## src/rtl/wb_port_arbiter.sv

```systemverilog
// Register-file write-port arbiter: pipeline writeback vs. buffered long-latency results.
// Optional starvation guard enabled by defining WB_STARVE_GUARD_EN.
module wb_port_arbiter #(
    parameter int size         = 32,
    parameter int ADDR_W       = 5,
    parameter int DEPTH        = 4,
    parameter int STARVE_LIMIT = 8
) (
    input  logic              clk,
    input  logic              rst_n,
    input  logic              pipe_wb_valid,
    input  logic              pipe_reg_wr,
    input  logic [ADDR_W-1:0] pipe_rd,
    input  logic [size-1:0]   pipe_wdata,
    output logic              pipe_stall,
    input  logic              lu_valid,
    input  logic [ADDR_W-1:0] lu_rd,
    input  logic [size-1:0]   lu_wdata,
    output logic              lu_ready,
    output logic              rf_we,
    output logic [ADDR_W-1:0] rf_waddr,
    output logic [size-1:0]   rf_wdata,
    output logic              lu_busy
);

    localparam int AW = $clog2(DEPTH);
    localparam int CW = AW + 1;

    logic [ADDR_W-1:0] rd_q   [DEPTH];
    logic [size-1:0]   data_q [DEPTH];
    logic [AW-1:0]     wr_ptr_q, wr_ptr_d;
    logic [AW-1:0]     rd_ptr_q, rd_ptr_d;
    logic [CW-1:0]     count_q, count_d;

    logic              rf_we_q, rf_we_d;
    logic [ADDR_W-1:0] rf_waddr_q, rf_waddr_d;
    logic [size-1:0]   rf_wdata_q, rf_wdata_d;

    logic empty, full, push, pop, pipe_req, grant_pipe;

    assign empty      = (count_q == '0);
    assign full       = (count_q == CW'(DEPTH));
    assign lu_ready   = !full;
    assign lu_busy    = !empty;
    assign push       = lu_valid && lu_ready;
    assign pipe_req   = pipe_wb_valid && pipe_reg_wr && (pipe_rd != '0);
    assign grant_pipe = pipe_req && !pipe_stall;
    assign pop        = !grant_pipe && !empty;

`ifdef WB_STARVE_GUARD_EN
    localparam int SW = $clog2(STARVE_LIMIT + 1);

    logic [SW-1:0] starve_q, starve_d;

    // Count cycles the head waits; saturate so the guard stays asserted.
    always_comb begin
        starve_d = starve_q;
        if (empty || pop) begin
            starve_d = '0;
        end else if (starve_q != SW'(STARVE_LIMIT)) begin
            starve_d = starve_q + SW'(1);
        end
    end

    assign pipe_stall = pipe_req && (starve_q >= SW'(STARVE_LIMIT));

    // Starvation counter state.
    always_ff @(posedge clk or negedge rst_n) begin
        if (!rst_n) begin
            starve_q <= '0;
        end else begin
            starve_q <= starve_d;
        end
    end
`else
    logic unused_starve;
    assign unused_starve = (STARVE_LIMIT == 0);
    assign pipe_stall    = 1'b0;
`endif

    // FIFO pointer and occupancy update; wrap is natural for power-of-two depth.
    always_comb begin
        wr_ptr_d = wr_ptr_q + AW'(push);
        rd_ptr_d = rd_ptr_q + AW'(pop);
        count_d  = count_q + CW'(push) - CW'(pop);
    end

    // Select the winning write; x0 FIFO entries retire silently.
    always_comb begin
        rf_we_d    = 1'b0;
        rf_waddr_d = rf_waddr_q;
        rf_wdata_d = rf_wdata_q;
        if (grant_pipe) begin
            rf_we_d    = 1'b1;
            rf_waddr_d = pipe_rd;
            rf_wdata_d = pipe_wdata;
        end else if (pop && (rd_q[rd_ptr_q] != '0)) begin
            rf_we_d    = 1'b1;
            rf_waddr_d = rd_q[rd_ptr_q];
            rf_wdata_d = data_q[rd_ptr_q];
        end
    end

    // FIFO control and registered write port.
    always_ff @(posedge clk or negedge rst_n) begin
        if (!rst_n) begin
            wr_ptr_q   <= '0;
            rd_ptr_q   <= '0;
            count_q    <= '0;
            rf_we_q    <= 1'b0;
            rf_waddr_q <= '0;
            rf_wdata_q <= '0;
        end else begin
            wr_ptr_q   <= wr_ptr_d;
            rd_ptr_q   <= rd_ptr_d;
            count_q    <= count_d;
            rf_we_q    <= rf_we_d;
            rf_waddr_q <= rf_waddr_d;
            rf_wdata_q <= rf_wdata_d;
        end
    end

    // FIFO storage; contents are meaningless while count is zero.
    always_ff @(posedge clk) begin
        if (push) begin
            rd_q[wr_ptr_q]   <= lu_rd;
            data_q[wr_ptr_q] <= lu_wdata;
        end
    end

    assign rf_we    = rf_we_q;
    assign rf_waddr = rf_waddr_q;
    assign rf_wdata = rf_wdata_q;

endmodule

```

## config.mk

```make
export PLATFORM = asap7
export DESIGN_NAME = wb_port_arbiter
export DESIGN_NICKNAME = d
export VERILOG_FILES = /design/src/rtl/wb_port_arbiter.sv
export SDC_FILE = /design/constraint.sdc
export NUM_CORES = 1
export LEC_CHECK = 0
export ABC_AREA = 1
export ABC_CLOCK_PERIOD_IN_PS = 460
export BUFFER_PORTS_ARGS = -buffer_cell BUFx2_ASAP7_75t_R
export CORE_MARGIN = 2
export CORE_UTILIZATION = 25
export CORNER = WC
export CTS_BUF_LIST = BUFx16f_ASAP7_75t_R
export CTS_CLUSTER_SIZE = 40
export DETAILED_ROUTE_END_ITERATION = 10
export GPL_TIMING_DRIVEN = 0
export SLEW_MARGIN = 5
export SYNTH_ARGS = -nofsm -noshare
export SYNTH_HDL_FRONTEND = slang
export SYNTH_SLANG_ARGS = --single-unit
```

## constraint.sdc

```tcl
# times in ps, capacitances in fF
create_clock -name clk -period 460 [get_ports clk]
set_clock_uncertainty 10 [all_clocks]
set_input_delay 0 -clock clk [delete_from_list [all_inputs] [get_ports clk]]
set_output_delay 0 -clock clk [all_outputs]
set_load 2 [all_outputs]
```

; ---- After elaboration in Yosys (flattened, before gate mapping)
; Memories as Yosys holds them, arrays and structs flattened.
; Index checks and enable logic that the tools add are counted.
[word_totals]
out_inout_bits = 41
word_cells = 33
memories = 2
reg_bits = 45
inputBits = 79
mem_bits_rw = 148
[memory_table]
columns = name, depth, word_bits, rd, rd_ports_with_merged_regs, write_ports, line
row1 = data_q, 4, 32, 1, 0, 1, 30  ; logic [size-1:0] data_q [DEPTH];
row2 = rd_q, 4, 5, 1, 0, 1, 29  ; logic [ADDR_W-1:0] rd_q [DEPTH];
[classes]
n_reduce_logical = 12
n_mux = 8
n_addsub = 4
eq_ne = 1
[op_table]
columns = op, n
row1 = 32-bit 2-to-1 mux, 2
row2 = 5-bit 2-to-1 mux, 2
row3 = 5-bit nonzero test, 2
row4 = 1-bit logical AND, 5
row5 = 2-bit by 1-bit adder with 2-bit output, 2
row6 = 1-bit 2-to-1 mux, 4
row7 = 3-bit by 1-bit adder with 3-bit output, 1
row8 = "3-bit == test, second input constant", 1
row9 = 1-bit zero test, 3
row10 = 3-bit zero test, 1
row11 = 3-bit by 1-bit subtractor with 3-bit output, 1
row12 = 2-bit nonzero test, 1

; ---- Depth between registers and ports, before layout
[depth]
ltp_word = 7
depth_mapped = 11
mapped_depth_nobuf = 8

; ---- Worst setup path after synthesis
; Ideal clock, no wire load.
[synth_path]
path_kind = reg2reg
from = reg rd_ptr_q[0]
to = reg rf_wdata_q[15] (netlist: rf_wdata[15])
t_required_ps = 414.0
path_buffers = 3
arrival_ps = 417.0
path_slack_ps = -3.0
setup_ps = 36.0
synth_period_minus_slack_ps = 463.0
stages_incl_launch_ff = 11
cell_sequence = DFFASRHQNx1 > BUFx3 > OAI21x1 > OAI22x1 > NAND2x1 > NOR2x1 > AOI21x1 > BUFx6f > BUFx3 > OAI21x1 > NAND2x2
[synth_via]
elab_chain_len = 4
elab_cells_between_ends = 7
classes_between = mux: 2 / reduce/logical: 3 / memory: 2
[synth_rtl]
columns = item, line
row1 = from (decl), 32  ; logic [AW-1:0] rd_ptr_q, rd_ptr_d;
row2 = from (signal assigned), 115  ; rd_ptr_q <= rd_ptr_d;
row3 = memory 4 x 5 bit, n/a
row4 = 5-bit nonzero test, 97  ; end else if (pop && (rd_q[rd_ptr_q] != '0)) begin
row5 = 1-bit logical AND, 97
row6 = 2-bit nonzero test (no line), n/a
row7 = to (signal assigned), 119  ; rf_wdata_q <= rf_wdata_d;
row8 = to (decl), 37  ; logic [size-1:0] rf_wdata_q, rf_wdata_d;
; Parallel ways exist; a longest one is shown, timed or not. The select of a mux whose other input is x is not followed.
; A chain may end at the register's enable or synchronous reset.

; ---- Worst setup path in the final report
[layout_path]
from = reg rd_ptr_q[0]
to = reg rf_wdata_q[19] (netlist: rf_wdata[19])
; The elaborated chain is that of the path after synthesis.

==> flow_results.org <==
** Pwr
- Power spread over the standard cell area amounts to 14400 mW/mm2.
- VDD sags by at most 0.00482 V.
- For this design the static power due to leakage is 1980 nW.
- Summing internal, switching and leakage power gives 2.61 mW.

** Global routing
- Global-route wire length before repair :: 5360 um
- The via count of the first global-routing pass came to 9577.
- Overflow left after global routing :: 0
- Global routing used 5.58% of the available tracks across all layers.
- Largest net degree at the start of global routing :: 27

** Synthesis
- Distinct cell type count of the synthesized netlist :: 30
- Fraction of registers with async set or reset after synthesis :: 23.3%
- For this run, the number of Yosys warnings is 1.
- After technology mapping, the gate count stands at 1025.
- Post-Syn Area per Cell :: 0.135 um2
- Counting flops and latches in the post-synthesis netlist gives 193.
- Among all flip-flop cells after synthesis, the most frequent one is DFFHQNx1.
- The mapped netlist covers 139 um2.
- Sequential-to-total area share from yosys stat :: 43.4%

** Floorplan
- Core region area :: 545 um2
- Starting density of the core :: 25.4%
- In this run the horizontal extent of the chip is 27.6 um.
- Pin placement for this block handled 120 I/O pins.
- Die height :: 27.6 um
- Row count :: 86
- The floorplan step defined a die boundary enclosing 760 um2.

** Worst setup path
- The worst setup path is launched from a flip-flop.
- The signal on the critical path passes through BUFx3 -> INVx4 -> BUFx12f -> NOR2x1 -> OAI22x1 -> NAND3x1 -> OAI21x1 -> BUFx6f -> BUFx6f -> NAND3x1 -> NAND2x2.
- STA puts the critical path data arrival time at 520 ps.
- Req. time, crit path :: 498 ps
- For this design, the slowest cell found on the critical path is DFFASRHQNx1.
- Worst setup path category :: flip-flop to flip-flop
- For this run, the slowest stage of the critical path takes 95 ps.
- Critical path peak fanout :: 7
- STA classifies the critical path endpoint as a flip-flop.

** STA
- Setup repair after global routing missed its margin :: yes
- Final hold violations :: 0
- Final hold slack :: 0.946 ps
- Adding up every negative setup slack in the final design gives -408 ps.
- In this run the tightest slew margin relative to its limit is 39.3%.
- Based on the critical path, the design can be clocked at up to 2080 MHz.
- Count of final setup violators :: 33
- In the finished design, the share of the clock period the worst path needs comes to 105%.
- Pins Over Slew Limit :: 0
- The routed design could run at a clock period as short as 481 ps.
- For the pin with the worst max-slew slack, the measured transition is 194 ps.
- After layout, the worst setup slack is -21.3 ps.

** Place
- Area post-placement :: 155 um2
- Final weighted congestion in routability-driven placement :: 0.556
- OpenSTA, run right after detailed placement, puts the worst setup slack at -47.1 ps.
- Once detailed placement completed, the half-perimeter wirelength came to 2680 um.
- Count of buffers from port buffering :: 118

** Clocking
- Level count of the clock H-tree :: 4
- After clock tree synthesis, the clock-pin slew on the worst setup and hold paths is 19 ps.
- For this design, the sink count on the clock tree is 193.
- TritonCTS built the clock tree.
- For the worst-skew pair, the clock arrives at the later sink with an insertion delay of 88 ps.
- Counting the buffers created by CTS gives 17.
- The tree is rooted in a BUFx16f.
- Largest buffer count on any clock path :: 2

** Drt
- Number of DRC violations after detailed routing :: 0
- After detailed routing, the average wire length per cell comes to 2.25 um.
- The count of nets left with antenna violations once routing finished came out at 0.
- Detailed routing placed a total of 1750 um of wire on M3.
- First-iteration detailed-routing DRC count :: 165
- Routed via count :: 10.2k
- Initial DRT Pass Iterations :: 4
- M2 layer wirelength in the final routing :: 1470 um
- Dividing the detail-routed via count by the number of cells gives 6.39.
- Final wirelength :: 3590 um
- Detailed routing placed a total of 237 um of wire on M4.

** Cells and area
- Diodes inserted :: 0
- The finished cells cover 181 um2.
- The layout has 2538 filler cells.
- Total number of nets in the final design :: 1493
- Compared with the post-synthesis result, the final layout area differs by 30.6%.
- Ratio of cells with drive above 1 in the final layout :: 34.2%

** Job
- The tool flagged a number of max-cap violations equal to 0.

** Status
- The checks that failed: negative setup slack.
- Result of the run :: finished, violations left

** Worst hold path
- Worst min-delay path class :: input pin to flip-flop
-- stage by stage --
stage | utilization, % | instances
floorplan | - | 1069
global placement | 28.4 | 1359
detailed placement | 28.4 | 1360
CTS | 32.4 | 1583
global route | 33.2 | 1597
finish | 33.2 | 1597
-- layout by cell type (no fill, tap or decap), types with 2 or more instances in the layout --
cell and n:
BUFx2 343, AO21x1 314, NOR2x1 165, DFFHQNx1 148, NAND2x1 87, OAI21x1 48
INVx1 47, DFFASRHQNx1 45, TIEHIx1 45, NAND3x1 26, BUFx12f 21, NAND2x2 20
BUFx3 19, BUFx16f 18, BUFx6f 14, NAND3x2 12, INVx2 9, BUFx4f 7
XOR2x2 7, OAI22x1 5, NOR2x2 4, AND2x4 3, AND3x1 3, INVx3 3
INVx5 2
-- routing by layer --
metal  up-vias  share of wire (%)  track usage [%]
M1        4084                  -                -
M2        5578                 41             12.7
M3         453                 49             11.3
M4          94                6.6             1.28
M5           0                3.7             1.74
M6           0                  0                0
M7           -                  0                0
-- worst paths after layout --
check | from | to | slack, ps | cells after the start
worst min-delay path | lu_wdata[9] | data_q[3][9] | 0.9 | 4
worst max register to register | rd_ptr_q[0] | rf_wdata[19] | -21 | 11
worst max-delay path | rd_ptr_q[0] | rf_wdata[19] | -21 | 11
min in group asynchronous | rst_n | count_q[2] | 17 | 5
max in group asynchronous | rst_n | rf_wdata[14] | 378 | 6
worst min register to register | data_q[3][2] | data_q[3][2] | 94 | 2
-- worst max-delay path, delay by kind of cell (launching register included) --
| family | cells | cell delay [ps] |
|---|---|---|
| AOI/OAI and AO/OA | 2 | 74 |
| buffers and inverters | 5 | 171 |
| DFF | 1 | 95 |
| and+or+nand+nor | 4 | 86 |
-- kinds of logic after synthesis --
group                      synth area share (%)
buffers and inverters                      7.51
xor gates and xnor gates                  0.925
AOI/OAI and AO/OA                          24.4
DFF                                        43.4
and+or+nand+nor                            23.5
other                                    0.0630
adders and majority gates                 0.147
-- flip-flops by register name, indices dropped and copies added, names as in the netlist --
signal	flops
rf_wdata	32
rd_ptr_q	2
data_q	128
wr_ptr_q	2
rf_we	1
count_q	3
rd_q	20
rf_waddr	5
-- power breakdown --
part | leakage [nW] | internal [mW] | switching, mW
combinational | 1290 | 0.696 | 0.665
clock | 134 | 0.206 | 0.156
sequential | 557 | 0.761 | 0.122
-- layout make-up --
class	count	area, um2	share of cell area (%)
repair buffers	325	25.0	13.8
clock buffers	17	5.45	3.01
tie cells	46	2.01	1.11
plain buffers	81	10.6	5.85
inverters	49	2.23	1.23
well taps	172	5.02	2.77
multi-input cells	700	69.7	38.5
flip-flops and latches	193	60.2	33.2
clock inverters	14	0.977	0.539
-- timing repair --
| action | 4_1_cts | 5_1_grt |
|---|---|---|
| hold buffers | 181 | 1 |
| pin swaps | 2 | 15 |
| resized for setup | 28 | 57 |
| setup buffers | 10 | 8 |
| cloned | 1 | 5 |
| endpoints found under the setup margin | 160 | 127 |
| hold endpoints to repair | 231 | 1 |
-- synthesized netlist by cell type, types with 2 or more instances --
| cell type | n | area share [%] |
|---|---|---|
| AND3x1 | 3 | 0.19 |
| BUFx6f | 5 | 0.53 |
| INVx1 | 45 | 1.4 |
| NOR2x2 | 2 | 0.21 |
| NAND2x1 | 87 | 5.5 |
| AO21x1 | 314 | 20 |
| OAI22x1 | 5 | 0.53 |
| OAI21x1 | 48 | 4.0 |
| BUFx3 | 21 | 1.3 |
| AND2x4 | 3 | 0.32 |
| DFFHQNx1 | 148 | 31 |
| DFFASRHQNx1 | 45 | 12 |
| BUFx2 | 43 | 2.3 |
| NAND3x1 | 38 | 4.4 |
| BUFx12f | 7 | 1.3 |
| XOR2x2 | 7 | 0.81 |
| INVx2 | 3 | 0.13 |
| NAND2x2 | 20 | 2.1 |
| NOR2x1 | 167 | 11 |
| BUFx4f | 4 | 0.34 |
(Power assumes the default switching activity.)
